<file path="config.mk">
export PLATFORM = asap7
export DESIGN_NAME = hazard_ctrl_flat
export DESIGN_NICKNAME = d
export VERILOG_FILES = /design/src/rtl/hazard_pkg.sv /design/src/rtl/hazard_if.sv /design/src/rtl/hazard_match.sv /design/src/rtl/hazard_ctrl.sv /design/src/flat_wrapper.sv
export SDC_FILE = /design/constraint.sdc
export NUM_CORES = 1
export LEC_CHECK = 0
export BUFFER_PORTS_ARGS = -buffer_cell BUFx2_ASAP7_75t_R
export CORE_MARGIN = 1.2
export CORE_UTILIZATION = 42
export CORNER = TC
export DETAILED_ROUTE_END_ITERATION = 7
export GPL_TIMING_DRIVEN = 0
export PLACE_DENSITY = 0.67
export SYNTH_ARGS = -nofsm -noshare
export SYNTH_HDL_FRONTEND = slang
export SYNTH_SLANG_ARGS = --single-unit
</file>
<file path="constraint.sdc">
# times in ps, capacitances in fF
create_clock -name clk -period 355 [get_ports clk]
set_input_delay 17.75 -clock clk [delete_from_list [all_inputs] [get_ports clk]]
set_output_delay 17.75 -clock clk [all_outputs]
set_load 2 [all_outputs]
</file>
<file path="src/rtl/hazard_pkg.sv">
// Shared types and helpers for the pipeline hazard controller.
package hazard_pkg;

    localparam int unsigned REG_W   = 5;
    localparam int unsigned FWD_RF  = 0;
    localparam int unsigned FWD_OFS = 1;

    typedef struct packed {
        logic             valid;
        logic [REG_W-1:0] rd;
        logic             we;
        logic             is_load;
    } entry_t;

    // Forward-select width: one code per tracker entry plus the register-file code.
    function automatic int unsigned sel_w(input int unsigned depth);
        return $clog2(depth + 1);
    endfunction

endpackage

</file>
<file path="src/rtl/hazard_if.sv">
// Decode-side bundle between the decode stage and the hazard controller.
interface hazard_if
    import hazard_pkg::*;
#(
    parameter int unsigned NUM_SRC  = 2,
    parameter int unsigned WB_DEPTH = 3
);
    localparam int unsigned SEL_W = sel_w(WB_DEPTH);

    logic                     id_valid;
    logic [REG_W*NUM_SRC-1:0] id_rs;
    logic [NUM_SRC-1:0]       id_rs_used;
    logic [REG_W-1:0]         id_rd;
    logic                     id_regwrite;
    logic                     id_is_load;
    logic                     ex_branch_taken;
    logic                     stall;
    logic                     flush;
    logic [SEL_W*NUM_SRC-1:0] fwd_sel;
    logic [REG_W-1:0]         wb_rd;
    logic                     wb_we;

    modport master (
        output id_valid, id_rs, id_rs_used, id_rd, id_regwrite, id_is_load, ex_branch_taken,
        input  stall, flush, fwd_sel, wb_rd, wb_we
    );

    modport slave (
        input  id_valid, id_rs, id_rs_used, id_rd, id_regwrite, id_is_load, ex_branch_taken,
        output stall, flush, fwd_sel, wb_rd, wb_we
    );

endinterface

</file>
<file path="src/rtl/hazard_match.sv">
// Matches one source operand against every tracker entry; youngest match wins.
module hazard_match
    import hazard_pkg::*;
#(
    parameter int unsigned WB_DEPTH   = 3,
    parameter int unsigned LOAD_READY = 1
) (
    input  logic [REG_W-1:0]              i_rs,
    input  logic                          i_used,
    input  entry_t [WB_DEPTH-1:0]         i_entries,
    output logic [sel_w(WB_DEPTH)-1:0]    o_sel_c,
    output logic                          o_load_hit_c
);
    localparam int unsigned SEL_W = sel_w(WB_DEPTH);

    // Scan oldest to youngest so the lowest index overwrites older hits.
    always_comb begin
        o_sel_c      = SEL_W'(FWD_RF);
        o_load_hit_c = 1'b0;
        for (int k = int'(WB_DEPTH) - 1; k >= 0; k--) begin
            if (i_used && (i_rs != '0) && i_entries[k].valid && i_entries[k].we &&
                (i_entries[k].rd == i_rs)) begin
                o_sel_c      = SEL_W'(k + int'(FWD_OFS));
                o_load_hit_c = i_entries[k].is_load && (k < int'(LOAD_READY));
            end
        end
    end

endmodule

</file>
<file path="src/rtl/hazard_ctrl.sv">
// Pipeline hazard controller: forwarding selects, load-use interlock, branch-shadow flush.
// Optional feature macro: LOAD_USE_STALL_EN enables the load-use interlock.
module hazard_ctrl
    import hazard_pkg::*;
#(
    parameter int unsigned NUM_SRC     = 2,
    parameter int unsigned WB_DEPTH    = 3,
    parameter int unsigned LOAD_READY  = 1,
    parameter int unsigned FLUSH_DEPTH = 2
) (
    input  logic     clk,
    input  logic     rst,
    hazard_if.slave  bus
);
    localparam int unsigned SEL_W = sel_w(WB_DEPTH);
    localparam int unsigned CNT_W = (FLUSH_DEPTH > 1) ? $clog2(FLUSH_DEPTH) : 1;
`ifdef LOAD_USE_STALL_EN
    localparam bit STALL_EN = 1'b1;
`else
    localparam bit STALL_EN = 1'b0;
`endif

    entry_t [WB_DEPTH-1:0]    r_trk;
    logic [CNT_W-1:0]         r_flush_cnt;
    logic [CNT_W-1:0]         w_flush_cnt_nxt;
    logic                     w_accept;
    logic                     w_flush;
    logic                     w_stall;
    logic [NUM_SRC-1:0]       w_load_hit;
    logic [SEL_W*NUM_SRC-1:0] w_fwd_sel;

    for (genvar g = 0; g < int'(NUM_SRC); g++) begin : g_src
        hazard_match #(
            .WB_DEPTH   (WB_DEPTH),
            .LOAD_READY (LOAD_READY)
        ) u_match (
            .i_rs         (bus.id_rs[REG_W*g +: REG_W]),
            .i_used       (bus.id_rs_used[g]),
            .i_entries    (r_trk),
            .o_sel_c      (w_fwd_sel[SEL_W*g +: SEL_W]),
            .o_load_hit_c (w_load_hit[g])
        );
    end

    // Branch-shadow counter next state and the interlock decision.
    always_comb begin
        w_flush_cnt_nxt = r_flush_cnt;
        w_accept        = bus.ex_branch_taken && (r_flush_cnt == '0);
        w_flush         = w_accept || (r_flush_cnt != '0);
        if (w_accept) begin
            w_flush_cnt_nxt = CNT_W'(FLUSH_DEPTH - 1);
        end else if (r_flush_cnt != '0) begin
            w_flush_cnt_nxt = r_flush_cnt - CNT_W'(1);
        end
        w_stall = STALL_EN && bus.id_valid && (|w_load_hit) && !w_flush;
    end

    // Tracker shifts every cycle; stall or flush injects a bubble at EX.
    always_ff @(posedge clk) begin
        if (rst) begin
            r_flush_cnt <= '0;
            r_trk       <= '0;
        end else begin
            r_flush_cnt <= w_flush_cnt_nxt;
            for (int k = int'(WB_DEPTH) - 1; k > 0; k--) begin
                r_trk[k] <= r_trk[k-1];
            end
            r_trk[0] <= '{valid:   bus.id_valid && !w_flush && !w_stall,
                          rd:      bus.id_rd,
                          we:      bus.id_regwrite,
                          is_load: bus.id_is_load};
        end
    end

    assign bus.stall   = w_stall;
    assign bus.flush   = w_flush;
    assign bus.fwd_sel = w_fwd_sel;
    assign bus.wb_rd   = r_trk[WB_DEPTH-1].rd;
    assign bus.wb_we   = r_trk[WB_DEPTH-1].valid && r_trk[WB_DEPTH-1].we &&
                         (r_trk[WB_DEPTH-1].rd != '0);

endmodule
</file>
<file path="src/flat_wrapper.sv">
// flat-port wrapper written by rule: the top's interface ports become plain ports
module hazard_ctrl_flat import hazard_pkg::*;
#(
    parameter int unsigned NUM_SRC     = 2,
    parameter int unsigned WB_DEPTH    = 3,
    parameter int unsigned LOAD_READY  = 1,
    parameter int unsigned FLUSH_DEPTH = 2
)
  (clk, rst, bus_id_valid, bus_id_rs, bus_id_rs_used, bus_id_rd, bus_id_regwrite, bus_id_is_load, bus_ex_branch_taken, bus_stall, bus_flush, bus_fwd_sel, bus_wb_rd, bus_wb_we);
  hazard_if #(.NUM_SRC(NUM_SRC), .WB_DEPTH(WB_DEPTH)) bus_i ();
  input  logic clk;
  input  logic rst;
  input wire logic [$bits(bus_i.id_valid)-1:0] bus_id_valid;
  input wire logic [$bits(bus_i.id_rs)-1:0] bus_id_rs;
  input wire logic [$bits(bus_i.id_rs_used)-1:0] bus_id_rs_used;
  input wire logic [$bits(bus_i.id_rd)-1:0] bus_id_rd;
  input wire logic [$bits(bus_i.id_regwrite)-1:0] bus_id_regwrite;
  input wire logic [$bits(bus_i.id_is_load)-1:0] bus_id_is_load;
  input wire logic [$bits(bus_i.ex_branch_taken)-1:0] bus_ex_branch_taken;
  output wire logic [$bits(bus_i.stall)-1:0] bus_stall;
  output wire logic [$bits(bus_i.flush)-1:0] bus_flush;
  output wire logic [$bits(bus_i.fwd_sel)-1:0] bus_fwd_sel;
  output wire logic [$bits(bus_i.wb_rd)-1:0] bus_wb_rd;
  output wire logic [$bits(bus_i.wb_we)-1:0] bus_wb_we;
  assign bus_i.id_valid = bus_id_valid;
  assign bus_i.id_rs = bus_id_rs;
  assign bus_i.id_rs_used = bus_id_rs_used;
  assign bus_i.id_rd = bus_id_rd;
  assign bus_i.id_regwrite = bus_id_regwrite;
  assign bus_i.id_is_load = bus_id_is_load;
  assign bus_i.ex_branch_taken = bus_ex_branch_taken;
  assign bus_stall = bus_i.stall;
  assign bus_flush = bus_i.flush;
  assign bus_fwd_sel = bus_i.fwd_sel;
  assign bus_wb_rd = bus_i.wb_rd;
  assign bus_wb_we = bus_i.wb_we;
  hazard_ctrl #(.NUM_SRC(NUM_SRC), .WB_DEPTH(WB_DEPTH), .LOAD_READY(LOAD_READY), .FLUSH_DEPTH(FLUSH_DEPTH)) u_core (.clk(clk), .rst(rst), .bus(bus_i));
endmodule
</file>
==> results of run 1 <==
-- cells by family (layout without fill, tap and decap cells) --
| family | count (synthesis) | in the layout | synth area share (%) |
|---|---|---|---|
| simple gates | 49 | 49 | 26.5 |
| xor+xnor | 28 | 28 | 26.0 |
| flops | 22 | 22 | 36.6 |
| buf+inv | 16 | 70 | 5.32 |
| compound gates | 7 | 7 | 5.41 |
| other cells | 1 | 1 | 0.250 |
-- stage by stage --
stage / cell area [sq um] / setup WS (ps) / utilization, %
after floorplan: 17.5 / 133 / -
after global placement: 21.1 / 104 / 53.4
after detailed placement: 21.1 / 104 / 53.4
after CTS: 22.8 / 43.9 / 57.6
after global routing: 22.8 / 36.7 / 57.6
final: 22.8 / 42.6 / 57.6
-- cell type report --
cell class,count,area share (%)
clock inverters,1,0.320
plain buffers,8,2.56
tie cells,1,0.192
well taps,46,5.88
clock buffers,3,0.959
flip-flops and latches,22,28.1
multi-input cells,84,44.4
inverters,8,1.53
repair buffers,50,16.0
-- how the worst max path moves through the flow --
stage | startpoint | endpoint | slack, ps | cells past startpoint
after global routing | u_core.r_trk[10] | bus_fwd_sel[2] | 37 | 5
after floorplan | u_core.r_trk[10] | bus_fwd_sel[2] | 133 | 4
after CTS | u_core.r_trk[10] | bus_fwd_sel[2] | 44 | 5
final | u_core.r_trk[10] | bus_fwd_sel[2] | 43 | 5
after detailed placement | u_core.r_trk[10] | bus_fwd_sel[2] | 104 | 5
after global placement | u_core.r_trk[10] | bus_fwd_sel[2] | 104 | 5
-- report_power, final --
| part | switching [mW] | internal (mW) |
|---|---|---|
| Clock | 0.0221 | 0.00997 |
| Combinational | 0.0119 | 0.0199 |
| Sequential | 0.00355 | 0.0751 |
-- Yosys cell counts, types with 2 or more instances --
cell type | instances | area (sq um)
DFFHQNx1 | 22 | 6.42
XOR2x2 | 19 | 3.05
NOR2x1 | 17 | 1.49
AND2x2 | 8 | 0.700
BUFx2 | 8 | 0.583
INVx1 | 8 | 0.350
AND4x1 | 5 | 0.510
NAND2x1 | 5 | 0.437
XNOR2x2 | 5 | 0.802
XNOR2x1 | 4 | 0.700
AND3x1 | 3 | 0.262
AND5x1 | 3 | 0.350
OR5x1 | 3 | 0.350
OA21x2 | 2 | 0.204
OR3x1 | 2 | 0.175
OR4x1 | 2 | 0.204
-- sequential cells by signal, indices dropped and copies added, names as in the netlist --
name                count
u_core.r_flush_cnt      1
u_core.bus.wb_rd        5
u_core.r_trk           16
-- layer usage --
layer  up-vias  track usage (%)
M1         499                -
M5           0             1.92
M3          66             11.6
M2         607             10.0
M7           -                0
M4          15             1.84
M6           0                0
-- layout by cell type (no fill, tap or decap), types with 2 or more instances in the layout --
| cell type | synthesis | final |
|---|---|---|
| BUFx2 | 8 | 61 |
| DFFHQNx1 | 22 | 22 |
| AND2x2 | 8 | 8 |
| OR5x1 | 3 | 3 |
| OR4x1 | 2 | 2 |
| OR3x1 | 2 | 2 |
| NOR2x1 | 17 | 17 |
| AND5x1 | 3 | 3 |
| XNOR2x2 | 5 | 5 |
| AND3x1 | 3 | 3 |
| NAND2x1 | 5 | 5 |
| XOR2x2 | 19 | 19 |
| INVx1 | 8 | 8 |
| AND4x1 | 5 | 5 |
| OA21x2 | 2 | 2 |
| XNOR2x1 | 4 | 4 |
-- worst reg2reg max path, stage by stage, from the launching register on --
cell and delay [ps]:
DFFHQNx1 68, AND4x1 34, BUFx2 18
==> flow_summary.ini, run 1 <==
[synth]
yosysUniqueCellTypes = 23
async_flop_share_pct = 0
yosysSeqAreaShare_pct = 36.6
netlist_instances = 123
syn_nets = 146
ys_ff_latch = 22
synthesis.area_sq_um = 17.5
synth_warnings = 1
synth_flop_cell = DFFHQNx1
avgSynthCellArea_sq_um = 0.142

[drt]
dr.max_layer_used = M5
first_pass_iters = 2
route.layer.m2.wl_microns = 113
wl_per_cell_microns = 1.44
via_per_inst = 5.32
drc = 0
totalWireLength_microns = 321
detail-route-antenna-nets = 0
wl_m3_microns = 163
m4_length_microns = 32
via_count = 1187
drtIter0Drc = 3

[timing]
rsz0062_at_grt = no
fmax_mhz = 3200
period_share_pct = 88.0
fin_setup_tns_ps = 0
clock_skew_ps = 4.70
hold_viol = 0
setup_viol = 0
min_period_ps = 312
whs_ps = 14.5
slew_headroom_pct = 81.9
slew_viol_final = 0
worst_pin_slew_ps = 58.0

[worst_setup_path]
cp_max_fo = 4
reg2reg_slack_ps = 228
reg2reg_depth = 2
endpoint_kind = primary output
cp_top_family = simple AND/OR/NAND/NOR gates
crit_buf_inv = 1
reg2reg_from = u_core.r_flush_cnt
worstPathRequired_ps = 337
r2r-end = u_core.r_trk[7]
max_stage_delay_ps = 76
start_kind = register
path_class = reg -> out
crit_chain = XNOR2x1 -> OR4x1 -> OR5x1 -> AO31x2 -> BUFx2
cp.arrival_ps = 295
slowest_stage = DFFHQNx1

[pwr]
p_leak_nw = 18.1
max-vdd-ir-drop_uv = 1980
finalPower_mw = 0.143
power.density_nw_per_um2 = 6250

[placement]
io_buffers = 31
dp_cells = 200
dp_hpwl_microns = 269
gp_congestion = 0.490

[floorplan]
dieArea_sq_um = 78.5
pin_count = 35
die_w_microns = 8.86
die_h_microns = 8.86
core_area_sq_um = 39.6
start_util_pct = 44.3
rows = 23

[worst_hold_path]
min_path_cells = 4
hp-start = rst
hp-class = in -> reg
whs_endpoint = u_core.r_trk[9]

[finish]
instances_no_fill = 223
nets = 201
nFillCells = 202
regArea_sq_um = 6.42
multiInputGateArea_sq_um = 10.1
diodes = 0
areaGrowthSynthToFinish_pct = 30.1
drive_gt1_share_pct = 55.9

[clocking]
cts_setup_buffers = 0
ctsResizeCount = 0
holdBufCountCts = 19
path_clk_slew_ps = 38
cts_sinks = 22
numCtsBuffers = 3
root_buffer = BUFx2
h-tree-depth = 1
cts_tree = built
clock_path_buffers = 2
clk_latency_ps = 48

[status]
status = completed

[global_routing]
gr-usage-all-layers_pct = 5.26
grt_pass1_wl_microns = 525
grt_overflow = 0
grt_pass1_vias = 1188
grt_max_degree = 14

[flow_run]
maxCapViolCount = 0
No activity file was read; power rests on OpenSTA's default activity.
==> run 2, diff against run 1 <==
CELL_PAD_IN_SITES_DETAIL_PLACEMENT = 1   (was default)
CELL_PAD_IN_SITES_GLOBAL_PLACEMENT = 1   (was default)
CORE_ASPECT_RATIO = 1.4   (was default)
HOLD_SLACK_MARGIN = 10.0   (was default)
PLACE_DENSITY = default   (was 0.67)
PLACE_DENSITY_LB_ADDON = 0.1   (was default)
==> run 2 against run 1 <==
Effect of this change:
- utilization is 0.71 points higher
- total power down 1.5%
- critical path depth unchanged
- wire length up 12%
- setup slack improved by 1.9 ps
- worst hold slack better by 0.48 ps
- clock power is 7.8% lower
- final area increased by 0.70%
==> flow_summary.ini, run 2 (synthesis results as in run 1) <==
[status]
status = completed

[global_routing]
grt_pass1_vias = 1283
grt_max_degree = 12
gr-usage-all-layers_pct = 5.79
grt_overflow = 0
grt_pass1_wl_microns = 570

[timing]
worst_slack_ps = 44.5
period_share_pct = 87.5
hold_viol = 0
slew_viol_final = 0
min_period_ps = 311
worst_pin_slew_ps = 60.8
fin_setup_tns_ps = 0
clock_skew_ps = 2.55
slew_headroom_pct = 81.0
rsz0062_at_grt = no
fmax_mhz = 3220
setup_viol = 0

[floorplan]
pin_count = 35
die_h_microns = 10.0
core_area_sq_um = 39.4
start_util_pct = 44.5
dieArea_sq_um = 78.9
die_w_microns = 7.86
rows = 27

[pwr]
p_leak_nw = 18.0
max-vdd-ir-drop_uv = 1780
power.density_nw_per_um2 = 6120

[finish]
diodes = 0
largest_reg_flops = 16
final_common_cell = BUFx2
areaGrowthSynthToFinish_pct = 31.0
regMostFlops = u_core.r_trk
nets = 201
layout_common_cells = BUFx2, DFFHQNx1, XOR2x2
nFillCells = 303
drive_gt1_share_pct = 55.7

[worst_setup_path]
reg2reg_from = u_core.r_flush_cnt
worstPathRequired_ps = 337
endpoint_kind = primary output
cp_top_family = simple AND/OR/NAND/NOR gates
start_kind = register
r2r-end = u_core.r_trk[7]
cp_max_fo = 4
crit_chain = XNOR2x1 -> OR4x1 -> OR5x1 -> AO31x2 -> BUFx2
reg2reg_slack_ps = 229
cp.arrival_ps = 293
crit_buf_inv = 1
slowest_stage = DFFHQNx1
reg2reg_depth = 2
path_class = reg -> out
max_stage_delay_ps = 76

[clocking]
path_clk_slew_ps = 35
clk_latency_ps = 46
cts_sinks = 22
h-tree-depth = 1
cts_tree = built
numCtsBuffers = 3
clock_path_buffers = 2
cts_setup_buffers = 0
ctsResizeCount = 0
root_buffer = BUFx2
holdBufCountCts = 19

[drt]
totalWireLength_microns = 358
wl_per_cell_microns = 1.56
drtIter0Drc = 7
m4_length_microns = 30
route.layer.m2.wl_microns = 114
drc = 0
detail-route-antenna-nets = 0
via_count = 1182
first_pass_iters = 2
wl_m3_microns = 197
via_per_inst = 5.14

[placement]
place_ws_ps = 102
io_buffers = 31
dp_hpwl_microns = 300
gp_congestion = 0.461

[flow_run]
maxCapViolCount = 0

[worst_hold_path]
whs_endpoint = u_core.r_trk[11]
min_path_cells = 4
hp-class = in -> reg
hp-start = rst
-- run 2: cell count changes in the layout (fill, tap and decap cells not counted) --
cell / previous run / this run
INVx3: 1 / 0
-- run 2: power breakdown --
| part | total, mW | internal [mW] | switching, mW |
|---|---|---|---|
| logic | 0.0321 | 0.0200 | 0.0121 |
| registers | 0.0788 | 0.0752 | 0.00361 |
| clock network | 0.0296 | 0.00887 | 0.0208 |
-- run 2: how the worst max path moves through the flow --
stage,from,to,slack (ps),cells after the start
5_1_grt,u_core.r_trk[10],bus_fwd_sel[2],36,5
2_1_floorplan,u_core.r_trk[10],bus_fwd_sel[2],133,4
4_1_cts,u_core.r_trk[10],bus_fwd_sel[2],44,5
3_5_place_dp,u_core.r_trk[10],bus_fwd_sel[2],102,5
3_3_place_gp,u_core.r_trk[10],bus_fwd_sel[2],105,5
6_report,u_core.r_trk[10],bus_fwd_sel[2],44,5
-- run 2: worst register-to-register path, delay by kind of cell (launching register included) --
family        cells  stage delay [ps]
buf+inv           1               19
simple gates      1               34
flops             1               67
-- run 2: routing by layer --
| metal | GRT usage [%] | part of all wire [%] | up-vias |
|---|---|---|---|
| M1 | - | - | 500 |
| M2 | 9.44 | 32 | 623 |
| M3 | 13.9 | 55 | 43 |
| M4 | 2.10 | 8.4 | 16 |
| M5 | 2.23 | 4.2 | 0 |
| M6 | 0 | 0 | 0 |
| M7 | 0 | 0 | - |
-- run 2: final cells by class --
type                            count  area, sq um  share of cell area [%]
Timing Repair Buffer               50         3.65                    15.9
Sequential cell                    22         6.42                    27.9
Inverter                            8        0.350                    1.52
Tie cell                            1       0.0437                   0.190
Multi-Input combinational cell     84         10.1                    44.1
Clock buffer                        3        0.219                   0.952
Buffer                              8        0.583                    2.54
Tap cell                           54         1.57                    6.86
-- run 2: per-stage QoR --
| stage | util, % | total power [mW] | hold slack (ps) | instance area, sq um | cells |
|---|---|---|---|---|---|
| after CTS | 58.3 | 0.141 | 15.1 | 23.0 | 230 |
| after global placement | 54.3 | 0.110 | 39.1 | 21.4 | 208 |
| after global routing | 58.3 | 0.144 | 15.2 | 23.0 | 230 |
| after floorplan | - | 0.101 | 20.3 | 17.5 | 123 |
| final | 58.3 | 0.141 | 14.9 | 23.0 | 230 |
| after detailed placement | 54.3 | 0.111 | 39.3 | 21.4 | 208 |
==> run 3, diff against run 2 <==
MAX_ROUTING_LAYER = M5   (was default)
==> run 3 against run 2 <==
Effect of this change:
- first-iteration DRC count unchanged
- flip-flop and latch count did not move
- clock skew decreased by 0.062 ps
- setup slack gained 1.3 ps
- critical path depth stayed put
- clock power hardly changed
- worst hold slack lost 0.070 ps
- final area unchanged
- sequential power is essentially flat
- global-route usage rose by 1.7 points
- final cell count unchanged
- largest cell class unchanged
==> flow_summary.ini, run 3 (synthesis results as in run 1) <==
[timing]
hold_viol = 0
clock_skew_ps = 2.49
slew_viol_final = 0
slew_headroom_pct = 81.0
rsz0062_at_grt = no
fmax_mhz = 3230
fin_setup_tns_ps = 0
period_share_pct = 87.1
worst_pin_slew_ps = 60.8
min_period_ps = 309
setup_viol = 0
worst_slack_ps = 45.8

[global_routing]
grt_max_degree = 12
grt_pass1_wl_microns = 569
grt_pass1_vias = 1285
grt_overflow = 0
gr-usage-all-layers_pct = 7.54

[worst_setup_path]
reg2reg_slack_ps = 229
start_kind = register
cp.arrival_ps = 291
cp_max_fo = 4
reg2reg_from = u_core.r_flush_cnt
endpoint_kind = primary output
reg2reg_depth = 2
path_class = reg -> out
worstPathRequired_ps = 337
startpoint = u_core.r_trk[10]

[floorplan]
die_w_microns = 7.86
pin_count = 35
die_h_microns = 10.0
rows = 27
dieArea_sq_um = 78.9
start_util_pct = 44.5
core_area_sq_um = 39.4

[clocking]
ctsResizeCount = 0
root_buffer = BUFx2
clock_path_buffers = 2
clk_latency_ps = 46
cts_tree = built
cts_setup_buffers = 0
path_clk_slew_ps = 35
numCtsBuffers = 3
h-tree-depth = 1
holdBufCountCts = 19
cts_sinks = 22

[worst_hold_path]
min_path_cells = 4
hp-class = in -> reg
hp-start = rst

[drt]
drc = 0
totalWireLength_microns = 358
first_pass_iters = 2
via_per_inst = 5.11
via_count = 1176
drtIter0Drc = 7
detail-route-antenna-nets = 0
wl_per_cell_microns = 1.56

[pwr]
power.density_nw_per_um2 = 6120
finalPower_mw = 0.141
p_leak_nw = 18.0
max-vdd-ir-drop_uv = 1790

[placement]
postPlaceCellArea_sq_um = 21.4
dp_hpwl_microns = 300
io_buffers = 31
place_ws_ps = 102
gp_congestion = 0.506

[finish]
nets = 201
fin_area_sq_um = 23.0
final_common_cell = BUFx2
final_util_pct = 58.3
layout_common_cells = BUFx2, DFFHQNx1, XOR2x2
areaGrowthSynthToFinish_pct = 31.0
diodes = 0
regMostFlops = u_core.r_trk
drive_gt1_share_pct = 55.7
largest_reg_flops = 16

[status]
status = completed

[flow_run]
maxCapViolCount = 0
-- run 3: per-stage QoR --
stage	instances	hold slack [ps]
after CTS	230	15.0
after floorplan	123	20.3
after global placement	208	39.1
after global routing	230	15.2
final	230	14.9
after detailed placement	208	39.3
-- run 3: report_power, final --
group	internal, mW	switching [mW]
clock network	0.00887	0.0208
logic	0.0199	0.0121
registers	0.0752	0.00361
-- run 3: routing by layer --
layer / up-vias / wire length, microns / track usage, %
M3: 49 / 197 / 14.0
M7: - / 0 / -
M4: 16 / 33 / 2.21
M6: 0 / 0 / -
M1: 500 / - / -
M5: 0 / 14 / 2.07
M2: 611 / 113 / 9.39
-- run 3: critical path, stage by stage (launching register included) --
cell	delay, ps
DFFHQNx1	76
XNOR2x1	30
OR4x1	37
OR5x1	56
AO31x2	24
BUFx2	21
-- run 3: final cells by class --
| cell class | count | area, sq um |
|---|---|---|
| clock buffer | 3 | 0.219 |
| sequential | 22 | 6.42 |
| fill | 303 | 16.4 |
| tie | 1 | 0.0437 |
| buffer | 8 | 0.583 |
| timing repair buffer | 50 | 3.65 |
| inverter | 8 | 0.350 |
| tap | 54 | 1.57 |
| multi-input combinational | 84 | 10.1 |
-- run 3: path summary, 6_finish.rpt --
path,end
worst min-delay path,u_core.r_trk[11]
worst max-delay path,bus_fwd_sel[2]
worst max register to register,u_core.r_trk[7]
worst min register to register,u_core.r_trk[9]
